<file path="config.mk">
export PLATFORM = asap7
export DESIGN_NAME = sentinel_key_presenter
export DESIGN_NICKNAME = d
export VERILOG_FILES = /design/src/rtl/sentinel_pkg.sv /design/src/rtl/sentinel_cycle_timer.sv /design/src/rtl/sentinel_key_presenter.sv
export SDC_FILE = /design/constraint.sdc
export NUM_CORES = 1
export LEC_CHECK = 0
export BUFFER_PORTS_ARGS = -buffer_cell BUFx2_ASAP7_75t_R
export CORE_UTILIZATION = 39
export CORNER = TC
export CTS_CLUSTER_DIAMETER = 40
export CTS_CLUSTER_SIZE = 30
export DETAILED_ROUTE_END_ITERATION = 8
export HOLD_SLACK_MARGIN = 8.0
export REMOVE_ABC_BUFFERS = 1
export SLEW_MARGIN = 15
export SYNTH_ARGS = -nofsm -noshare
export SYNTH_HDL_FRONTEND = slang
export SYNTH_HIERARCHICAL = 1
export SYNTH_MINIMUM_KEEP_SIZE = 0
export SYNTH_SLANG_ARGS = --single-unit
</file>
<file path="constraint.sdc">
# times in ps, capacitances in fF
create_clock -name clk -period 1090 [get_ports clk]
set_input_delay 163.5 -clock clk [delete_from_list [all_inputs] [get_ports clk]]
set_output_delay 163.5 -clock clk [all_outputs]
set_load 5 [all_outputs]
</file>
<file path="src/rtl/sentinel_pkg.sv">
// Shared types for the Sentinel key presenter: FSM state enum and 7-seg glyphs.
// The 7-seg glyphs are used by sentinel_key_presenter when SENTINEL_PRESENTER_SEG_EN is defined.
package sentinel_pkg;

    typedef enum logic [2:0] {
        ST_IDLE    = 3'd0,
        ST_PRESENT = 3'd1,
        ST_BACKOFF = 3'd2,
        ST_DONE    = 3'd3,
        ST_FAIL    = 3'd4
    } sentinel_presenter_state_e;

    // Active-low {dp,g..a} glyphs.
    localparam logic [7:0] SegLocked   = 8'hC7;
    localparam logic [7:0] SegVerified = 8'hC1;
    localparam logic [7:0] SegOff      = 8'hFF;
    localparam logic [7:0] SegBusy     = 8'hBF;

    function automatic logic [7:0] seg_for_state(input sentinel_presenter_state_e s);
        logic [7:0] seg;
        seg = SegOff;
        case (s)
            ST_PRESENT, ST_BACKOFF: seg = SegBusy;
            ST_DONE:                seg = SegVerified;
            ST_FAIL:                seg = SegLocked;
            default:                seg = SegOff;
        endcase
        return seg;
    endfunction

endpackage

</file>
<file path="src/rtl/sentinel_cycle_timer.sv">
// Down-counting cycle timer: load a value, count down while enabled, flag at zero.
// A single instance serves both the per-byte timeout and the retry backoff.
module sentinel_cycle_timer #(
    parameter int W = 8
) (
    input  logic         clk,
    input  logic         rst,
    input  logic         load,
    input  logic         clear,
    input  logic [W-1:0] load_value,
    input  logic         enable,
    output logic         expired
);

    logic [W-1:0] count;

    always_ff @(posedge clk) begin
        if (rst || clear) begin
            count <= '0;
        end else if (load) begin
            count <= load_value;
        end else if (enable && (count != '0)) begin
            count <= count - W'(1);
        end
    end

    assign expired = (count == '0);

endmodule

</file>
<file path="src/rtl/sentinel_key_presenter.sv">
// Sentinel initiator: presents KEY byte by byte over valid/ack/nak with timeout,
// bounded retries and backoff. Optional 7-seg status under SENTINEL_PRESENTER_SEG_EN.
module sentinel_key_presenter
    import sentinel_pkg::*;
#(
    parameter int                  KEY_LEN        = 4,
    parameter logic [8*KEY_LEN-1:0] KEY           = 32'h0FC35AB6,
    parameter int                  TIMEOUT_CYCLES = 255,
    parameter int                  MAX_RETRIES    = 3,
    parameter int                  BACKOFF_CYCLES = 16
) (
    input  logic       clk,
    input  logic       rst,
    input  logic       start,
    output logic [7:0] key_out,
    output logic       key_valid,
    input  logic       lock_ack,
    input  logic       lock_nak,
    output logic       busy,
    output logic       done,
    output logic       fail,
    output logic [3:0] attempt_cnt,
    output logic [7:0] seg_out,
    output logic [2:0] fsm_state
);

    localparam int TW_TO = $clog2(TIMEOUT_CYCLES + 1);
    localparam int TW_BO = $clog2(BACKOFF_CYCLES + 1);
    localparam int TW    = (TW_TO > TW_BO) ? TW_TO : TW_BO;
    localparam int IW    = (KEY_LEN > 1) ? $clog2(KEY_LEN) : 1;

    // Loaded with N-1 so that expiry lands on the N-th counted cycle.
    localparam logic [TW-1:0] TimeoutLoad = TW'(TIMEOUT_CYCLES - 1);
    localparam logic [TW-1:0] BackoffLoad = TW'(BACKOFF_CYCLES - 1);
    localparam logic [IW-1:0] LastIdx     = IW'(KEY_LEN - 1);
    localparam logic [3:0]    MaxRetries  = 4'(MAX_RETRIES);

    sentinel_presenter_state_e state_q, state_d;
    logic [IW-1:0]             idx_q, idx_d;
    logic [3:0]                att_q, att_d;
    logic                      tmr_load, tmr_clear, tmr_en, tmr_expired;
    logic [TW-1:0]             tmr_value;

    sentinel_cycle_timer #(.W(TW)) u_timer (
        .clk        (clk),
        .rst        (rst),
        .load       (tmr_load),
        .clear      (tmr_clear),
        .load_value (tmr_value),
        .enable     (tmr_en),
        .expired    (tmr_expired)
    );

    always_ff @(posedge clk) begin
        if (rst) begin
            state_q <= ST_IDLE;
            idx_q   <= '0;
            att_q   <= '0;
        end else begin
            state_q <= state_d;
            idx_q   <= idx_d;
            att_q   <= att_d;
        end
    end

    always_comb begin
        state_d   = state_q;
        idx_d     = idx_q;
        att_d     = att_q;
        tmr_load  = 1'b0;
        tmr_clear = 1'b0;
        tmr_en    = 1'b0;
        tmr_value = TimeoutLoad;
        case (state_q)
            ST_IDLE, ST_DONE, ST_FAIL: begin
                if (start) begin
                    state_d  = ST_PRESENT;
                    idx_d    = '0;
                    att_d    = '0;
                    tmr_load = 1'b1;
                end
            end
            ST_PRESENT: begin
                tmr_en = 1'b1;
                // nak beats ack; ack beats a simultaneous timeout.
                if (lock_nak || (!lock_ack && tmr_expired)) begin
                    if (att_q == MaxRetries) begin
                        state_d   = ST_FAIL;
                        tmr_clear = 1'b1;
                    end else begin
                        state_d   = ST_BACKOFF;
                        att_d     = att_q + 4'd1;
                        tmr_load  = 1'b1;
                        tmr_value = BackoffLoad;
                    end
                end else if (lock_ack) begin
                    if (idx_q == LastIdx) begin
                        state_d   = ST_DONE;
                        tmr_clear = 1'b1;
                    end else begin
                        idx_d    = idx_q + IW'(1);
                        tmr_load = 1'b1;
                    end
                end
            end
            ST_BACKOFF: begin
                tmr_en = 1'b1;
                if (tmr_expired) begin
                    state_d  = ST_PRESENT;
                    idx_d    = '0;
                    tmr_load = 1'b1;
                end
            end
            default: begin
                state_d   = ST_IDLE;
                tmr_clear = 1'b1;
            end
        endcase
    end

    assign key_valid   = (state_q == ST_PRESENT);
    assign key_out     = key_valid ? KEY[{idx_q, 3'b000} +: 8] : 8'h00;
    assign busy        = (state_q == ST_PRESENT) || (state_q == ST_BACKOFF);
    assign done        = (state_q == ST_DONE);
    assign fail        = (state_q == ST_FAIL);
    assign attempt_cnt = att_q;
    assign fsm_state   = state_q;

`ifdef SENTINEL_PRESENTER_SEG_EN
    // Decoded from next state so the digit changes on the same edge as the state.
    logic [7:0] seg_q;

    always_ff @(posedge clk) begin
        if (rst) begin
            seg_q <= SegOff;
        end else begin
            seg_q <= seg_for_state(state_d);
        end
    end

    assign seg_out = seg_q;
`else
    assign seg_out = SegOff;
`endif

endmodule
</file>
# == Word-level counts from Yosys, hierarchy flattened ==
# Index checks and enable logic that the tools add are counted.
# totals
regBits,17
input_bits,5
out_inout_bits,27
word_cells,77
# classes
addsub,3
n_eq_ne,15
shifts,1
n_mux,36
n_reduce_logical,18
# ops
op,n
$mux W8,6
$shiftx A32 B6 Y8 const A,1
$mux W3,6
$mux W4,3
$mux W1,11
$mux W2,5
$ne A2 B2 Y1 const B,5
$pmux W3 S3,1
$logic_not A8 Y1,1
$pmux W4 S2,1
$reduce_and A4 Y1,2
$reduce_bool A8 Y1,1
$sub A8 B1 Y8 const B,1
$eq A3 B2 Y1 const B,2
$ne A3 B1 Y1 const B,2
$pmux W2 S3,1
$reduce_and A6 Y1,1
$add A4 B1 Y4 const B,1
$eq A4 B2 Y1 const B,1
$ne A2 B1 Y1 const B,2
$reduce_bool A2 Y1,2
$reduce_or A4 Y1,1
$eq A3 B1 Y1 const B,1
$eq A3 B3 Y1 const B,1
other kinds (11),14

# == Logic depth before layout (Yosys ltp) ==
# depth
ltp_word,6
ltp_mapped,14
mapped_depth_nobuf,11

# == Hierarchy ==
# Netlist, hierarchy kept.
# modules_own_cells
module,instances,cells_each,area_each_um2,seq_area_each_um2
sentinel_key_presenter,1,106,11.635,2.624
sentinel_cycle_timer,1,69,8.150,2.333

# == Worst setup path after synthesis ==
# Ideal clock, no wire load.
# synth_timing
path_kind,input port to flip-flop
startpoint,in lock_ack
endpoint,reg u_timer.count[4]
setup_time_ps,20.3
arrival_ps,394.0
required_time_ps,1069.7
slack_ps,675.8
path_stages,11
n_path_buf,2
path_cell_list,INVx1 AO21x1 AND3x4 BUFx12f INVx8 NAND2x1 INVx1 BUFx2 NAND2x1 AO21x1 AND3x1
# synth_between
elab_chain_len,6
elab_cells_between_ends,14
cone_classes,mux (9); reduce/logical (5)
# synth_rtl
item,line_no,rtl
from (decl),sentinel_key_presenter.sv:17,"input logic lock_ack,"
$logic_not A1 Y1,sentinel_key_presenter.sv:86,if (lock_nak || (!lock_ack && tmr_expired)) begin
$logic_and A1 B1 Y1,sentinel_key_presenter.sv:86,
$logic_or A1 B1 Y1,sentinel_key_presenter.sv:86,
$mux W8,sentinel_key_presenter.sv:86,
$mux W8,sentinel_key_presenter.sv:74,case (state_q)
named net tmr_value[4],sentinel_key_presenter.sv:42,logic [TW-1:0] tmr_value;
$mux W8,sentinel_cycle_timer.sv:20,end else if (load) begin
to (signal assigned),sentinel_cycle_timer.sv:21,count <= load_value;
to (signal assigned),sentinel_cycle_timer.sv:23,count <= count - W'(1);
to (decl),sentinel_cycle_timer.sv:15,logic [W-1:0] count;
# The timed path passes the listed nets, and every way through them passes these cells.
# A chain may end at the register's enable or synchronous reset.

# == Final worst setup path ==
# layout_timing
startpoint,"reg state_q[2], in the netlist fsm_state[2]"
endpoint,out key_out[5]
# layout_between
elab_chain_len,2
# layout_rtl
item,line_no,rtl
from (decl),sentinel_key_presenter.sv:38,"sentinel_presenter_state_e state_q, state_d;"
from (signal assigned),sentinel_key_presenter.sv:60,state_q <= state_d;
$eq A3 B1 Y1,sentinel_key_presenter.sv:121,assign key_valid = (state_q == ST_PRESENT);
$mux W8,sentinel_key_presenter.sv:122,"assign key_out = key_valid ? KEY[{idx_q, 3'b000} +: 8] : 8'h00;"
to (decl),sentinel_key_presenter.sv:15,"output logic [7:0] key_out,"
# No other way between the ends.

==> impl_metrics.tcl <==
set metrics [dict create \
    dieArea_um2 83.21 \
    cts-htree-levels 1 \
    antenna_left 0 \
    crit_path_max_fanout 9 \
    p_leak_uw 0.01884 \
    overflow 0 \
    synth_area_leaders "DFFHQNx1 (25%), OA21x2 (7.7%), NAND2x1 (7.1%)" \
    io_pins 32 \
    syn_inst 175 \
    initial_core_util_pct 39.84 \
    cts_setup_buffers 0 \
    async_flop_share_pct 0 \
    wl_m3_um 196 \
    place.gp.congestion 0.5276 \
    ys_seq_area_share_pct 25.06 \
    grt_pass1_vias 1497 \
    endpoint_kind "output port" \
    outcome "finished, final reports clean" \
    path_clk_slew_ps 33 \
    synthFlopType "DFFHQNx1" \
    die_h_um 9.122 \
    synth_top_area_share_pct 25.06 \
    worst_slew_pin_slew_ps 110.1 \
    required_ps 927 \
    core_region_area_um2 49.66 \
    cts_resized 0 \
    layout_setup_ws_ps 621.5 \
    num-fill-cells 264 \
    drv_cap 0 \
    drc 0 \
    ys_warn_count 33 \
    cts-root-buf "BUFx2" \
    clkLatencyLatePin_ps 46 \
    grt_max_degree 14 \
    postSynthAreaPerCell_um2 0.1131 \
    hold_viol 0 \
    die_w_um 9.122 \
    dr_wl_m4_um 41 \
    synth_cell_type_count 35 \
    powerDensity_nw_per_um2 6996 \
    layout.nets 201 \
    ys_seq_elements 17 \
    via_per_inst 6.441 \
    fin_worst_skew_ps 3.631 \
    wl_m2_um 142 \
    yosys-top-cells-count "INVx1 (19), DFFHQNx1 (17), NAND2x1 (16)" \
    numPortBuffers 23 \
    clock-sinks 17 \
    fin_setup_tns_ps 0 \
    tritoncts "built" \
    start_kind "register" \
    yosysTopAreaCell "DFFHQNx1" \
    diodes 0 \
    timing.fmax_mhz 2134 \
    hold_class "register to register" \
    arrival_ps 305 \
    route.detailed.wl_per_inst_um 1.575 \
    vias 1591 \
    slew_headroom_pct 65.60 \
    num_rows 26 \
    finalCritPeriodShare_pct 42.98 \
    area_delta_synth_final_pct 11.72 \
    setup_viol 0 \
    period_minus_slack_ps 468.5 \
    dp_slack_ps 606.0 \
    hpwl_um 300.1 \
    firstDrtPassIters 3 \
    synth_most_common_cell "INVx1" \
    syn_area_um2 19.79 \
    cts_buffers 3 \
    wl_um 389 \
    worst_ir_drop_vdd_v 0.0009973 \
    grt_usage_pct 5.797 \
    drive_above_1_share_pct 40.00 \
    drt_iter0_markers 12 \
    grt_pass1_wl_um 645 \
    rsz0062_at_grt "no" \
    worst-setup-path-type "register to output port" \
    clock_path_buffers 2 \
    postCtsHoldBufs 0 \
    drv_slew 0 \
]
## worst max-delay path: stages, from the launching register on
cell	delay [ps]
DFFHQNx1	87
INVx4	20
OR3x1	69
INVx8	22
AND3x1	26
BUFx2	28
## power by group
| part | switching (uW) | total [uW] | internal [uW] |
|---|---|---|---|
| registers | 11.9 | 42.7 | 30.8 |
| clock network | 6.34 | 10.1 | 3.75 |
| logic | 57.7 | 102 | 44.1 |
| total | 75.9 | 155 | 78.7 |
## metal layers
| metal | vias to the layer above | track usage, % | share of wire (%) |
|---|---|---|---|
| M4 | 17 | 2.921 | 11 |
| M3 | 98 | 12.32 | 50 |
| M5 | 0 | 1.301 | 2.1 |
| M7 | - | 0 | 0 |
| M1 | 628 | - | - |
| M6 | 0 | 0 | 0 |
| M2 | 848 | 11.47 | 37 |
## area by class of cell
type	count	area, um^2	area share (%)
multi-input combinational	116	11.80	53.36
tie	11	0.4811	2.177
inverter	24	1.385	6.266
timing repair buffer	23	1.677	7.586
clock buffer	4	0.2916	1.319
sequential	17	4.957	22.43
tap	52	1.516	6.860
## registers in the layout (all words and copies together), names as in the netlist
register / cells
fsm_state: 3
idx_q: 2
attempt_cnt: 4
u_timer/count: 8
## metrics by stage
step	std cells	hold WS, ps	power [uW]	area [um^2]	utilization [%]
3_3_place_gp	243	82.85	145.0	21.81	43.92
2_1_floorplan	168	78.58	129.0	18.62	-
3_5_place_dp	243	83.00	145.3	21.81	43.92
5_1_grt	247	85.14	160.3	22.10	44.51
6_report	247	82.76	154.6	22.10	44.51
4_1_cts	247	82.46	155.0	22.10	44.51
## worst paths after layout
kind,start,end,slack [ps],cells after the start
max,fsm_state[2]$_SDFFE_PP0P_,key_out[5],621,5
min,attempt_cnt[2]$_SDFFE_PP0P_,attempt_cnt[2]$_SDFFE_PP0P_,83,2
max reg2reg,fsm_state[2]$_SDFFE_PP0P_,u_timer/count[3]$_SDFFE_PP0P_,645,10
min reg2reg,attempt_cnt[2]$_SDFFE_PP0P_,attempt_cnt[2]$_SDFFE_PP0P_,83,2
## cells by family after synthesis
group	count (synthesis)	synth area share, %
AO/OA/AOI/OAI	43	23.80
flip-flops	17	25.06
XOR/XNOR	1	0.8106
other	1	0.2211
AND/OR/NAND/NOR	72	35.00
buffers and inverters	41	15.11
## placed cells by master, fill, tap and decap left out, types with 8 or more instances in the layout
cell	Yosys	routed
INVx1	19	19
OA21x2	15	15
AND3x1	9	9
NAND2x1	16	16
NOR2x1	11	11
AND2x2	11	11
AO21x1	8	8
TIEHIx1	1	11
DFFHQNx1	17	17
BUFx2	12	27
OA211x2	8	8
Note: power is estimated with default switching activity, not from simulation.
